## src/rtl/core_lsu_pkg.sv

```systemverilog
// Shared types and helpers for the pipelined load/store unit: size codes,
// the per-request FIFO entry, and byte-lane strobe / data formatting helpers.
package core_lsu_pkg;

    typedef enum logic [1:0] {
        LSU_SZ_B = 2'd0,
        LSU_SZ_H = 2'd1,
        LSU_SZ_W = 2'd2,
        LSU_SZ_D = 2'd3
    } lsu_size_e;

    // discard is deliberately the LSB so the FIFO can mark it by bit position.
    typedef struct packed {
        logic [2:0] offset;
        lsu_size_e  size;
        logic       sext;
        logic       load;
        logic       discard;
    } lsu_entry_t;

    localparam int LSU_ENTRY_W = $bits(lsu_entry_t);

    function automatic logic [7:0] lsu_strb(input logic [1:0] size, input logic [2:0] offset);
        logic [7:0] m;
        case (size)
            LSU_SZ_B: m = 8'h01;
            LSU_SZ_H: m = 8'h03;
            LSU_SZ_W: m = 8'h0F;
            default:  m = 8'hFF;
        endcase
        return m << offset;
    endfunction

    function automatic logic [63:0] lsu_wrep(input logic [63:0] wd, input logic [1:0] size);
        case (size)
            LSU_SZ_B: return {8{wd[7:0]}};
            LSU_SZ_H: return {4{wd[15:0]}};
            LSU_SZ_W: return {2{wd[31:0]}};
            default:  return wd;
        endcase
    endfunction

    function automatic logic [63:0] lsu_rformat(input logic [63:0] rd, input logic [2:0] offset,
                                                input logic [1:0] size, input logic sext);
        logic [63:0] sh;
        sh = rd >> {offset, 3'b000};
        case (size)
            LSU_SZ_B: return sext ? {{56{sh[7]}}, sh[7:0]}   : {56'b0, sh[7:0]};
            LSU_SZ_H: return sext ? {{48{sh[15]}}, sh[15:0]} : {48'b0, sh[15:0]};
            LSU_SZ_W: return sext ? {{32{sh[31]}}, sh[31:0]} : {32'b0, sh[31:0]};
            default:  return sh;
        endcase
    endfunction

endpackage

```

## src/rtl/core_lsu_fifo.sv

```systemverilog
// Synchronous FIFO of in-flight request descriptors with a bulk port that sets
// bit 0 (the discard flag) of every slot.
module core_lsu_fifo #(
    parameter int DEPTH = 2,
    parameter int W     = 8
) (
    input  logic                         g_clk,
    input  logic                         g_resetn,
    input  logic                         i_push,
    input  logic [W-1:0]                 i_din,
    input  logic                         i_pop,
    input  logic                         i_mark_all,
    output logic [W-1:0]                 o_head,
    output logic [$clog2(DEPTH+1)-1:0]   o_count
);
    localparam int PW = (DEPTH > 1) ? $clog2(DEPTH) : 1;
    localparam int CW = $clog2(DEPTH + 1);

    logic [PW-1:0] r_wptr, r_rptr;
    logic [CW-1:0] r_count;
    logic          w_push, w_pop;
    logic [W-1:0]  w_slots [DEPTH];

    assign w_push = i_push && (r_count != CW'(DEPTH));
    assign w_pop  = i_pop && (r_count != '0);

    genvar gi;
    generate
        for (gi = 0; gi < DEPTH; gi++) begin : g_slot
            logic [W-1:0] r_slot;
            // Marking free slots too is harmless: a push overwrites the whole slot.
            always_ff @(posedge g_clk) begin
                if (!g_resetn)
                    r_slot <= '0;
                else if (w_push && (r_wptr == PW'(gi)))
                    r_slot <= i_din;
                else if (i_mark_all)
                    r_slot[0] <= 1'b1;
            end
            assign w_slots[gi] = r_slot;
        end
    endgenerate

    always_ff @(posedge g_clk) begin
        if (!g_resetn) begin
            r_wptr  <= '0;
            r_rptr  <= '0;
            r_count <= '0;
        end else begin
            if (w_push)
                r_wptr <= (r_wptr == PW'(DEPTH - 1)) ? '0 : r_wptr + 1'b1;
            if (w_pop)
                r_rptr <= (r_rptr == PW'(DEPTH - 1)) ? '0 : r_rptr + 1'b1;
            case ({w_push, w_pop})
                2'b10:   r_count <= r_count + 1'b1;
                2'b01:   r_count <= r_count - 1'b1;
                default: r_count <= r_count;
            endcase
        end
    end

    assign o_head  = w_slots[r_rptr];
    assign o_count = r_count;

endmodule

```

## src/rtl/core_exec_lsu_q.sv

```systemverilog
// Execute-stage load/store unit keeping up to DEPTH requests in flight on a
// split request/response memory bus, returning responses strictly in order.
module core_exec_lsu_q
    import core_lsu_pkg::*;
#(
    parameter int XLEN  = 64,
    parameter int DEPTH = 2
) (
    input  logic              g_clk,
    input  logic              g_resetn,
    input  logic              valid,
    output logic              ready,
    input  logic [XLEN-1:0]   addr,
    input  logic [XLEN-1:0]   wdata,
    input  logic              store,
    input  logic [1:0]        size,
    input  logic              sext,
    input  logic              flush,
    output logic              rsp_valid,
    output logic              rsp_load,
    output logic [XLEN-1:0]   rsp_rdata,
    output logic              rsp_trap_addr,
    output logic              rsp_trap_bus,
    output logic              dmem_req,
    output logic [XLEN-1:0]   dmem_addr,
    output logic              dmem_wen,
    output logic [XLEN/8-1:0] dmem_strb,
    output logic [XLEN-1:0]   dmem_wdata,
    input  logic              dmem_gnt,
    input  logic              dmem_rsp_valid,
    input  logic              dmem_err,
    input  logic [XLEN-1:0]   dmem_rdata
);
    localparam int NB = XLEN / 8;
    localparam int OW = $clog2(NB);
    localparam int CW = $clog2(DEPTH + 1);

    logic [CW-1:0] w_count;
    lsu_entry_t    w_head, w_entry;
    logic          w_misalign, w_trap_acc, w_push, w_pop, w_head_live;
    logic [2:0]    w_offset;
    logic [7:0]    w_strb8;
    logic [63:0]   w_wrep, w_fmt;

    logic            r_rsp_valid, r_rsp_load, r_rsp_trap_addr, r_rsp_trap_bus;
    logic [XLEN-1:0] r_rsp_rdata;

    assign w_offset = 3'(addr[OW-1:0]);

    always_comb begin
        case (size)
            LSU_SZ_B: w_misalign = 1'b0;
            LSU_SZ_H: w_misalign = addr[0];
            LSU_SZ_W: w_misalign = |addr[1:0];
            default:  w_misalign = (XLEN == 32) || (|addr[2:0]);
        endcase
    end

    // Misaligned requests never reach memory; they wait for an empty queue so
    // their trap response cannot overtake older memory responses.
    assign dmem_req    = valid && !flush && !w_misalign && (w_count < CW'(DEPTH));
    assign w_trap_acc  = valid && !flush && w_misalign && (w_count == '0);
    assign w_push      = dmem_req && dmem_gnt;
    assign ready       = w_misalign ? w_trap_acc : w_push;
    assign w_pop       = dmem_rsp_valid && (w_count != '0);
    assign w_head_live = w_pop && !w_head.discard && !flush;

    assign dmem_addr  = {addr[XLEN-1:OW], {OW{1'b0}}};
    assign dmem_wen   = store;
    assign w_strb8    = lsu_strb(size, w_offset);
    assign dmem_strb  = w_strb8[NB-1:0];
    assign w_wrep     = lsu_wrep(64'(wdata), size);
    assign dmem_wdata = w_wrep[XLEN-1:0];
    assign w_fmt      = lsu_rformat(64'(dmem_rdata), w_head.offset, w_head.size, w_head.sext);

    always_comb begin
        w_entry         = '0;
        w_entry.offset  = w_offset;
        w_entry.size    = lsu_size_e'(size);
        w_entry.sext    = sext;
        w_entry.load    = !store;
        w_entry.discard = 1'b0;
    end

    core_lsu_fifo #(.DEPTH(DEPTH), .W(LSU_ENTRY_W)) u_fifo (
        .g_clk      (g_clk),
        .g_resetn   (g_resetn),
        .i_push     (w_push),
        .i_din      (w_entry),
        .i_pop      (w_pop),
        .i_mark_all (flush),
        .o_head     (w_head),
        .o_count    (w_count)
    );

    always_ff @(posedge g_clk) begin
        if (!g_resetn) begin
            r_rsp_valid     <= 1'b0;
            r_rsp_load      <= 1'b0;
            r_rsp_trap_addr <= 1'b0;
            r_rsp_trap_bus  <= 1'b0;
            r_rsp_rdata     <= '0;
        end else begin
            r_rsp_valid     <= w_trap_acc || w_head_live;
            r_rsp_load      <= w_trap_acc ? !store : (w_head_live && w_head.load);
            r_rsp_trap_addr <= w_trap_acc;
            r_rsp_trap_bus  <= w_head_live && dmem_err;
            r_rsp_rdata     <= (w_head_live && w_head.load && !dmem_err) ? w_fmt[XLEN-1:0] : '0;
        end
    end

    assign rsp_valid     = r_rsp_valid;
    assign rsp_load      = r_rsp_load;
    assign rsp_trap_addr = r_rsp_trap_addr;
    assign rsp_trap_bus  = r_rsp_trap_bus;
    assign rsp_rdata     = r_rsp_rdata;

    // A memory response with nothing outstanding is a bus protocol violation.
    a_no_orphan_rsp: assert property (@(posedge g_clk) disable iff (!g_resetn)
        !(dmem_rsp_valid && (w_count == '0)));

endmodule

```

## config.mk

```make
export PLATFORM = asap7
export DESIGN_NAME = core_exec_lsu_q
export DESIGN_NICKNAME = d
export VERILOG_FILES = /design/src/rtl/core_lsu_pkg.sv /design/src/rtl/core_lsu_fifo.sv /design/src/rtl/core_exec_lsu_q.sv
export SDC_FILE = /design/constraint.sdc
export NUM_CORES = 1
export LEC_CHECK = 0
export ABC_AREA = 1
export BUFFER_PORTS_ARGS = -buffer_cell BUFx4_ASAP7_75t_R
export CAP_MARGIN = 20
export CORE_ASPECT_RATIO = 1.1
export CORE_UTILIZATION = 45
export CORNER = WC
export CTS_CLUSTER_SIZE = 16
export DETAILED_ROUTE_END_ITERATION = 8
export PLACE_DENSITY = 0.76
export SETUP_SLACK_MARGIN = 15.0
export SLEW_MARGIN = 20
export SYNTH_ARGS = -nofsm -noshare
export SYNTH_HDL_FRONTEND = slang
export SYNTH_HIERARCHICAL = 1
export SYNTH_MINIMUM_KEEP_SIZE = 0
export SYNTH_SLANG_ARGS = --single-unit
```

## constraint.sdc

```tcl
# times in ps, capacitances in fF
create_clock -name g_clk -period 740 [get_ports g_clk]
set_input_delay 37 -clock g_clk [delete_from_list [all_inputs] [get_ports g_clk]]
set_output_delay 37 -clock g_clk [all_outputs]
set_load 10 [all_outputs]
```

; ---- Yosys cells after proc, flatten, opt, wreduce, memory -nomap -nowiden
; Index checks and enable logic that the tools add are counted.
[classes]
bitwise = 3
reduce_logical = 32
magnitude_cmp = 2
n_mux = 15
eq_ne = 7
shifts = 2
n_addsub = 4
[ops]
columns = cell, count
row1 = 64-bit case mux with 3 select lines, 2
row2 = 64-bit two-way mux, 3
row3 = 64-bit by 6-bit right shift with 64-bit output, 1
row4 = 8-bit two-way mux, 3
row5 = 8-bit case mux with 3 select lines, 1
row6 = 1-bit logical AND, 16
row7 = 8-bit by 3-bit << shifter with 8-bit output, 1
row8 = 2-bit by 1-bit == test with 1-bit output (second input constant), 3
row9 = 2-bit == test (second input constant), 3
row10 = 2-bit zero test, 3
row11 = 2-bit OR reduction, 3
row12 = 1-bit zero test, 5
row13 = 1-bit two-way mux, 4
row14 = 2-bit case mux with 2 select lines, 1
row15 = 2-bit nonzero test, 2
row16 = 1-bit case mux with 3 select lines, 1
row17 = 3-bit OR reduction, 1
row18 = 1-bit adder (second input constant), 2
row19 = 2-bit by 1-bit adder with 2-bit output (second input constant), 1
row20 = 2-bit >= comparator (second input constant), 1
row21 = 2-bit < comparator (second input constant), 1
row22 = 2-bit inequality test (second input constant), 1
row23 = 1-bit NOT, 2
row24 = 1-bit NOT with 2-bit output, 1
row25 = 3 further kinds, 3
[word_totals]
register_bits = 88
input_bits = 203
out_inout_bits = 207
wordCells = 77

; ---- Logic depth before layout (Yosys ltp)
; Gate-level depths: netlist of run 1.
[depth]
ltp_word = 10
ltp_mapped = 14
depth_no_buf = 11

; ---- Hierarchy
; The synthesis of run 1 kept the hierarchy.
[modules_own_cells]
columns = mod, cells_per_inst, instances, seq_area_each_um2, area_per_inst_um2
row1 = core_exec_lsu_q, 859, 1, 19.829, 87.990
row2 = core_lsu_fifo, 136, 1, 5.832, 16.271

; ---- Least setup slack after synthesis of run 1
; Ideal clock, no wire load.
[synth_path]
path_kind = reg-to-reg
startpoint = reg u_fifo.r_rptr
endpoint = reg r_rsp_rdata[12] (netlist: rsp_rdata[12])
required_time_ps = 710.2
t_arrival_ps = 550.5
setup_time_ps = 29.8
slack_ps = 159.7
period_less_slack_ps = 580.3
n_path_buf = 6
path_stages_with_launch = 13
cell_sequence = DFFHQNx1 -> BUFx2 -> BUFx2 -> AO21x1 -> BUFx6f -> BUFx3 -> BUFx2 -> BUFx2 -> NOR2x1 -> AO21x1 -> AOI21x1 -> OAI21x1 -> AOI21x1
[synth_rtl]
columns = item, line
row1 = start: declaration, core_lsu_fifo.sv:19  ; logic [PW-1:0] r_wptr, r_rptr;
row2 = start signal: assignment, core_lsu_fifo.sv:53  ; r_rptr <= (r_rptr == PW'(DEPTH - 1)) ? '0 : r_rptr + 1'b1;
row3 = end signal: assignment, core_exec_lsu_q.sv:108  ; r_rsp_rdata <= (w_head_live && w_head.load && !dmem_err) ? w_fmt[XLEN-1:0] : '0;
row4 = end: declaration, core_exec_lsu_q.sv:46  ; logic [XLEN-1:0] r_rsp_rdata;

==> results of run 1 <==
## power groups by stage
stage	registers, mW	clock network (mW)	logic (mW)
after floorplan	0.116	0	0.0977
after global placement	0.117	0	0.115
after detailed placement	0.117	0	0.115
after CTS	0.112	0.0805	0.116
after global routing	0.112	0.0837	0.120
final	0.112	0.0802	0.116
## repair_timing
item	CTS	global route
hold endpoints to repair	18	0
hold buffers	11	0
setup buffers	0	0
gates resized for setup	0	0
## cells by family after synthesis
group / synth area share (%)
buf+inv: 16.7
compound gates: 35.1
flops: 24.6
simple gates: 23.5
other cells: 0.0420
## routing by layer
metal | routed length (um) | vias to the layer above | GRT usage (%)
M5 | 143 | 40 | 3.55
M2 | 943 | 4517 | 23.0
M3 | 1300 | 636 | 21.8
M6 | 9 | 0 | 0.536
M1 | - | 3526 | -
M4 | 405 | 215 | 6.37
M7 | 0 | - | 0
## path summary, 6_finish.rpt
check                                                             start                                 endpoint  slack (ps)
worst max-delay path                         u_fifo/r_rptr$_SDFFE_PN0P_                 rsp_rdata[39]$_SDFF_PN0_         121
worst min-delay path                                            size[0]  u_fifo/g_slot[1].r_slot[3]$_SDFFE_PN0P_           5
worst max register to register               u_fifo/r_rptr$_SDFFE_PN0P_                 rsp_rdata[39]$_SDFF_PN0_         121
worst min register to register  u_fifo/g_slot[0].r_slot[3]$_SDFFE_PN0P_  u_fifo/g_slot[0].r_slot[3]$_SDFFE_PN0P_          94
## synthesized netlist by cell type, drive strengths merged
master	n	area, um^2
AND2	65	5.69
AND3	24	2.10
AND4	2	0.204
AO21	120	10.5
AO221	24	3.50
AO32	1	0.117
AOI21	113	13.2
BUF	138	10.6
DFFHQN	88	25.7
INV	153	6.82
NAND2	70	6.18
NAND3	2	0.321
NOR2	85	7.61
NOR3	1	0.160
OA21	25	2.55
OA211	1	0.117
OAI21	56	6.53
OAI22	1	0.146
OR2	8	0.700
OR3	15	1.31
OR4	2	0.204
TIELO	1	0.0437
## state kept, by name, summed over array words and instances, names as in the netlist
name / cells
u_fifo/o_count: 2
rsp_load: 1
rsp_rdata: 64
u_fifo/r_wptr: 1
rsp_trap_addr: 1
rsp_valid: 1
u_fifo/g_slot.r_slot: 16
rsp_trap_bus: 1
u_fifo/r_rptr: 1
## layout make-up
type	instances	area (um^2)
Clock buffer	13	1.88
Fill cell	1213	94.9
Multi-Input combinational cell	615	61.2
Sequential cell	88	25.7
Tie cell	5	0.219
Inverter	153	6.84
Clock inverter	3	0.525
Timing Repair Buffer	319	32.0
Tap cell	116	3.38
## critical path, delay by kind of cell (launching register included)
| kind | cells | cell delay (ps) |
|---|---|---|
| buffers and inverters | 3 | 222 |
| and+or+nand+nor | 3 | 108 |
| DFF | 1 | 112 |
| AOI/OAI and AO/OA | 4 | 168 |
## through the flow
step                      area, um^2  setup slack, ps  hold slack, ps  power, mW
after floorplan                  104              160            30.2      0.214
after global placement           128              135            69.8      0.232
after detailed placement         128              132            69.0      0.232
after CTS                        132              124            2.78      0.309
after global routing             132             98.6           0.610      0.315
final                            132              121            5.09      0.308
==> results.txt, run 1 <==
status = finished, final reports clean
CP max stage delay = 112 ps
most frequent cells in the layout = 293 x BUFx4, 147 x INVx1, 117 x AO21x1
via count = 8934
P_sw = 0.109 mW
Worst R2R Path Depth = 10
Clock Tree Buf Depth = 2
RSZ-0062 raised after global routing = false
Critical Path RT = 832 ps
MaxCap Viol Count = 0
maximum VDD drop = 0.000973 V
most frequent CP cell = AOI21x1
share of cells above drive strength 1 = 37.4%
clock group share of total power = 26.0%
Via-to-Cell Ratio = 6.81
Die Height = 18.0 um
Clock Skews = 6.89 ps
Non-Filler Instances = 1312
Setup crit end kind = flip-flop
Total Routing Usage GR = 11.2%
Worst Path Arrival = 711 ps
Final Critical Period = 619 ps
Worst-Skew Late Latency = 96 ps
sequential share of the synthesized area = 24.6%
Ports = 410
pwr dens = 2340 nW/um^2
Rel. slew slack = 24.8%
Worst setup SP type = flip-flop
Final ANT Viol Nets = 0
DRT Pass-1 Iters = 4
largest net degree at the start of global routing = 73
commonest non-fill, non-tap cell in the layout = BUFx4
worst hold stages = 3
Gate Count Post-Synth = 995
final wirelength = 2800 um
placed cells = 1285
f_max = 1620 MHz
CTS buffer count = 9
Mapped Area = 104 um^2
Residual DRC = 0
Post-DP HPWL = 2340 um
ant diodes = 0
Int Power = 0.198 mW
Netlist cell types = 30
Synthesis Warnings = 33
cell row count = 58
critical path class = reg2reg
CTS Sinks = 88
Clk pin slew, worst setup/hold paths = 42 ps
Final Wtd Congestion = 0.625
initial drt markers = 253
Worst Tran Pin Value = 241 ps
setup TNS = 0 ps
Hold Fails Final Rpt = 0
HP Class = in2reg
fin nets = 1394
vias in the first global route = 8300
H-Tree Depth = 3
crit path max fanout = 13
Synth Register Bits = 88
Setup Viol. Count Final = 0
Net Sw Frac = 35.2%
Port Buffers = 284
Syn Area/Cell = 0.105 um^2
Area Growth Syn to Fin = 26.3%
Gate power share = 37.7%
fin. max-slew vios = 0
Die Wd = 16.5 um
period utilization = 83.7%
core area = 227 um^2
CP Cell Sequence = BUFx2 -> NOR2x1 -> AO21x2 -> INVx1 -> AOI21x1 -> OAI21x1 -> NAND2x2 -> NOR2x2 -> BUFx3 -> AOI21x1
register share of total power = 36.3%
Leak = 1810 nW
wire length per cell = 2.14 um
CTS tree = done
Slowest cell on crit path = DFFHQNx1
final design utilization = 58.1%
CTS root buf = BUFx4
total grt overflow = 0
Initial Util = 46.0%
first-pass GRT wire length = 4240 um
die area = 297 um^2
Note: power is estimated with default switching activity, not from simulation.
==> run 2, diff against run 1 <==
==> constraint.sdc (replaced) <==
# times in ps, capacitances in fF
create_clock -name g_clk -period 580 [get_ports g_clk]
set_input_delay 29 -clock g_clk [delete_from_list [all_inputs] [get_ports g_clk]]
set_output_delay 29 -clock g_clk [all_outputs]
set_load 10 [all_outputs]
==> run 2 against run 1 <==
- power grew 22%
- clock-buffer cell count shrank 3
- sequential power increased by 27%
- setup slack got worse by 90 ps
- cell area rose by 1.1%
- worst hold slack lost 1.6 ps
- critical endpoint is now rsp_rdata[44]$_SDFF_PN0_
- largest cell class unchanged
- largest power group unchanged
==> results.txt, run 2 (synthesized netlist as in run 1, its figures left out) <==
MaxCap Viol Count = 0
Post-DP HPWL = 2380 um
Final ANT Viol Nets = 0
crit path max fanout = 28
hold path start = g_resetn
maximum VDD drop = 0.000960 V
setup TNS = 0 ps
critical path endpoint = rsp_rdata[44]$_SDFF_PN0_
wire length per cell = 2.13 um
commonest non-fill, non-tap cell in the layout = BUFx4
via count = 8985
RSZ-0062 raised after global routing = false
Int Power = 0.232 mW
cell row count = 58
Final Wtd Congestion = 0.624
Worst Tran Pin Value = 206 ps
Worst Path Arrival = 641 ps
Critical Path RT = 672 ps
P_sw = 0.143 mW
Worst R2R Path Depth = 11
Setup crit end kind = flip-flop
status = finished, final reports clean
Leak = 1840 nW
pwr dens = 2830 nW/um^2
die area = 297 um^2
RR Endpoint = rsp_rdata[44]$_SDFF_PN0_
Area Growth Syn to Fin = 27.7%
total grt overflow = 0
Clk pin slew, worst setup/hold paths = 44 ps
register share of total power = 37.7%
DRT Pass-1 Iters = 5
Net Sw Frac = 38.0%
Worst setup SP type = flip-flop
initial drt markers = 245
most frequent cells in the layout = 293 x BUFx4, 146 x INVx1, 117 x AO21x1
fin nets = 1415
period utilization = 94.6%
first-pass GRT wire length = 4320 um
Reg-to-Reg Start = u_fifo/r_rptr$_SDFFE_PN0P_
Ports = 410
CTS tree = done
fill count = 1230
Rel. slew slack = 35.6%
Setup Viol. Count Final = 0
fin. max-slew vios = 0
vias in the first global route = 8562
share of cells above drive strength 1 = 38.5%
critical path class = reg2reg
Via-to-Cell Ratio = 6.74
HP Class = in2reg
CTS buffer count = 9
worst setup path start = u_fifo/r_rptr$_SDFFE_PN0P_
Hold Fails Final Rpt = 0
reg2reg setup slack = 31 ps
Port Buffers = 284
# resized after CTS = 0
ant diodes = 0
Clock Skews = 7.03 ps
core area = 227 um^2
Die Height = 18.0 um
final wirelength = 2840 um
Final Critical Period = 549 ps
Gate power share = 39.8%
H-Tree Depth = 3
final design utilization = 58.8%
Initial Util = 46.0%
clock group share of total power = 22.5%
Total Routing Usage GR = 11.5%
CTS Sinks = 88
f_max = 1820 MHz
CTS root buf = BUFx4
Residual DRC = 0
max reg flops = 64
Clock Tree Buf Depth = 2
Worst-Skew Late Latency = 100 ps
Die Wd = 16.5 um
largest net degree at the start of global routing = 46
## run 2: cell count changes in the layout (fill, tap and decap cells not counted), sizes merged
cell,before,now
BUF,332,350
INV,155,157
CKINVDC,1,2
## run 2: layout make-up
| class | count | area, um^2 | share of cell area [%] |
|---|---|---|---|
| Clock buffer | 10 | 1.04 | 0.777 |
| Clock inverter | 6 | 1.04 | 0.777 |
| Inverter | 153 | 6.85 | 5.15 |
| Multi-Input combinational cell | 615 | 61.2 | 45.9 |
| Sequential cell | 88 | 25.7 | 19.3 |
| Tap cell | 116 | 3.38 | 2.54 |
| Tie cell | 5 | 0.219 | 0.164 |
| Timing Repair Buffer | 340 | 33.8 | 25.4 |
## run 2: layer usage
metal	wire length, um	track usage, %
M2	903	22.9
M3	1350	22.8
M4	410	6.14
M5	166	4.39
M6	13	0.729
M7	0	0
## run 2: power by group through the flow
stage / registers [mW] / logic [mW] / clock network (mW)
global route: 0.142 / 0.155 / 0.0890
floorplan: 0.149 / 0.124 / 0
finish: 0.142 / 0.150 / 0.0847
CTS: 0.142 / 0.150 / 0.0852
global placement: 0.149 / 0.148 / 0
detailed placement: 0.149 / 0.148 / 0
## run 2: critical path: stages (launching register included)
cell	delay, ps
DFFHQNx1	107
BUFx3	55
NOR2x1	21
AO21x2	47
BUFx6f	48
NAND3x1	40
AOI21x1	32
OAI21x1	34
NAND2x2	26
NOR2x2	32
BUFx6f	60
AOI21x1	24
## run 2: worst min path at each step
stage,to,slack [ps],cells after the start
global placement,dmem_addr[12],58,0
floorplan,rsp_load$_SDFF_PN0_,22,1
finish,u_fifo/o_count[1]$_SDFFE_PN0P_,4,4
CTS,rsp_rdata[28]$_SDFF_PN0_,1,4
global route,u_fifo/o_count[1]$_SDFFE_PN0P_,1,4
detailed placement,dmem_addr[12],58,0
## run 2: metrics by stage
| stage | hold slack (ps) | instance area, um^2 | instances | total power, mW | setup WS (ps) |
|---|---|---|---|---|---|
| after detailed placement | 58.2 | 130 | 1297 | 0.297 | 35.6 |
| after CTS | 1.07 | 133 | 1330 | 0.377 | 24.8 |
| after global routing | 1.24 | 133 | 1333 | 0.386 | 15.9 |
| after global placement | 58.2 | 129 | 1295 | 0.296 | 42.9 |
| final | 3.52 | 133 | 1333 | 0.377 | 31.3 |
| after floorplan | 22.2 | 104 | 999 | 0.273 | 18.5 |
## run 2: timing repair
| item | CTS | global route |
|---|---|---|
| hold buffers | 17 | 1 |
| setup buffers | 0 | 2 |
| endpoints found under the hold margin | 26 | 1 |
| setup endpoints to repair | 0 | 28 |
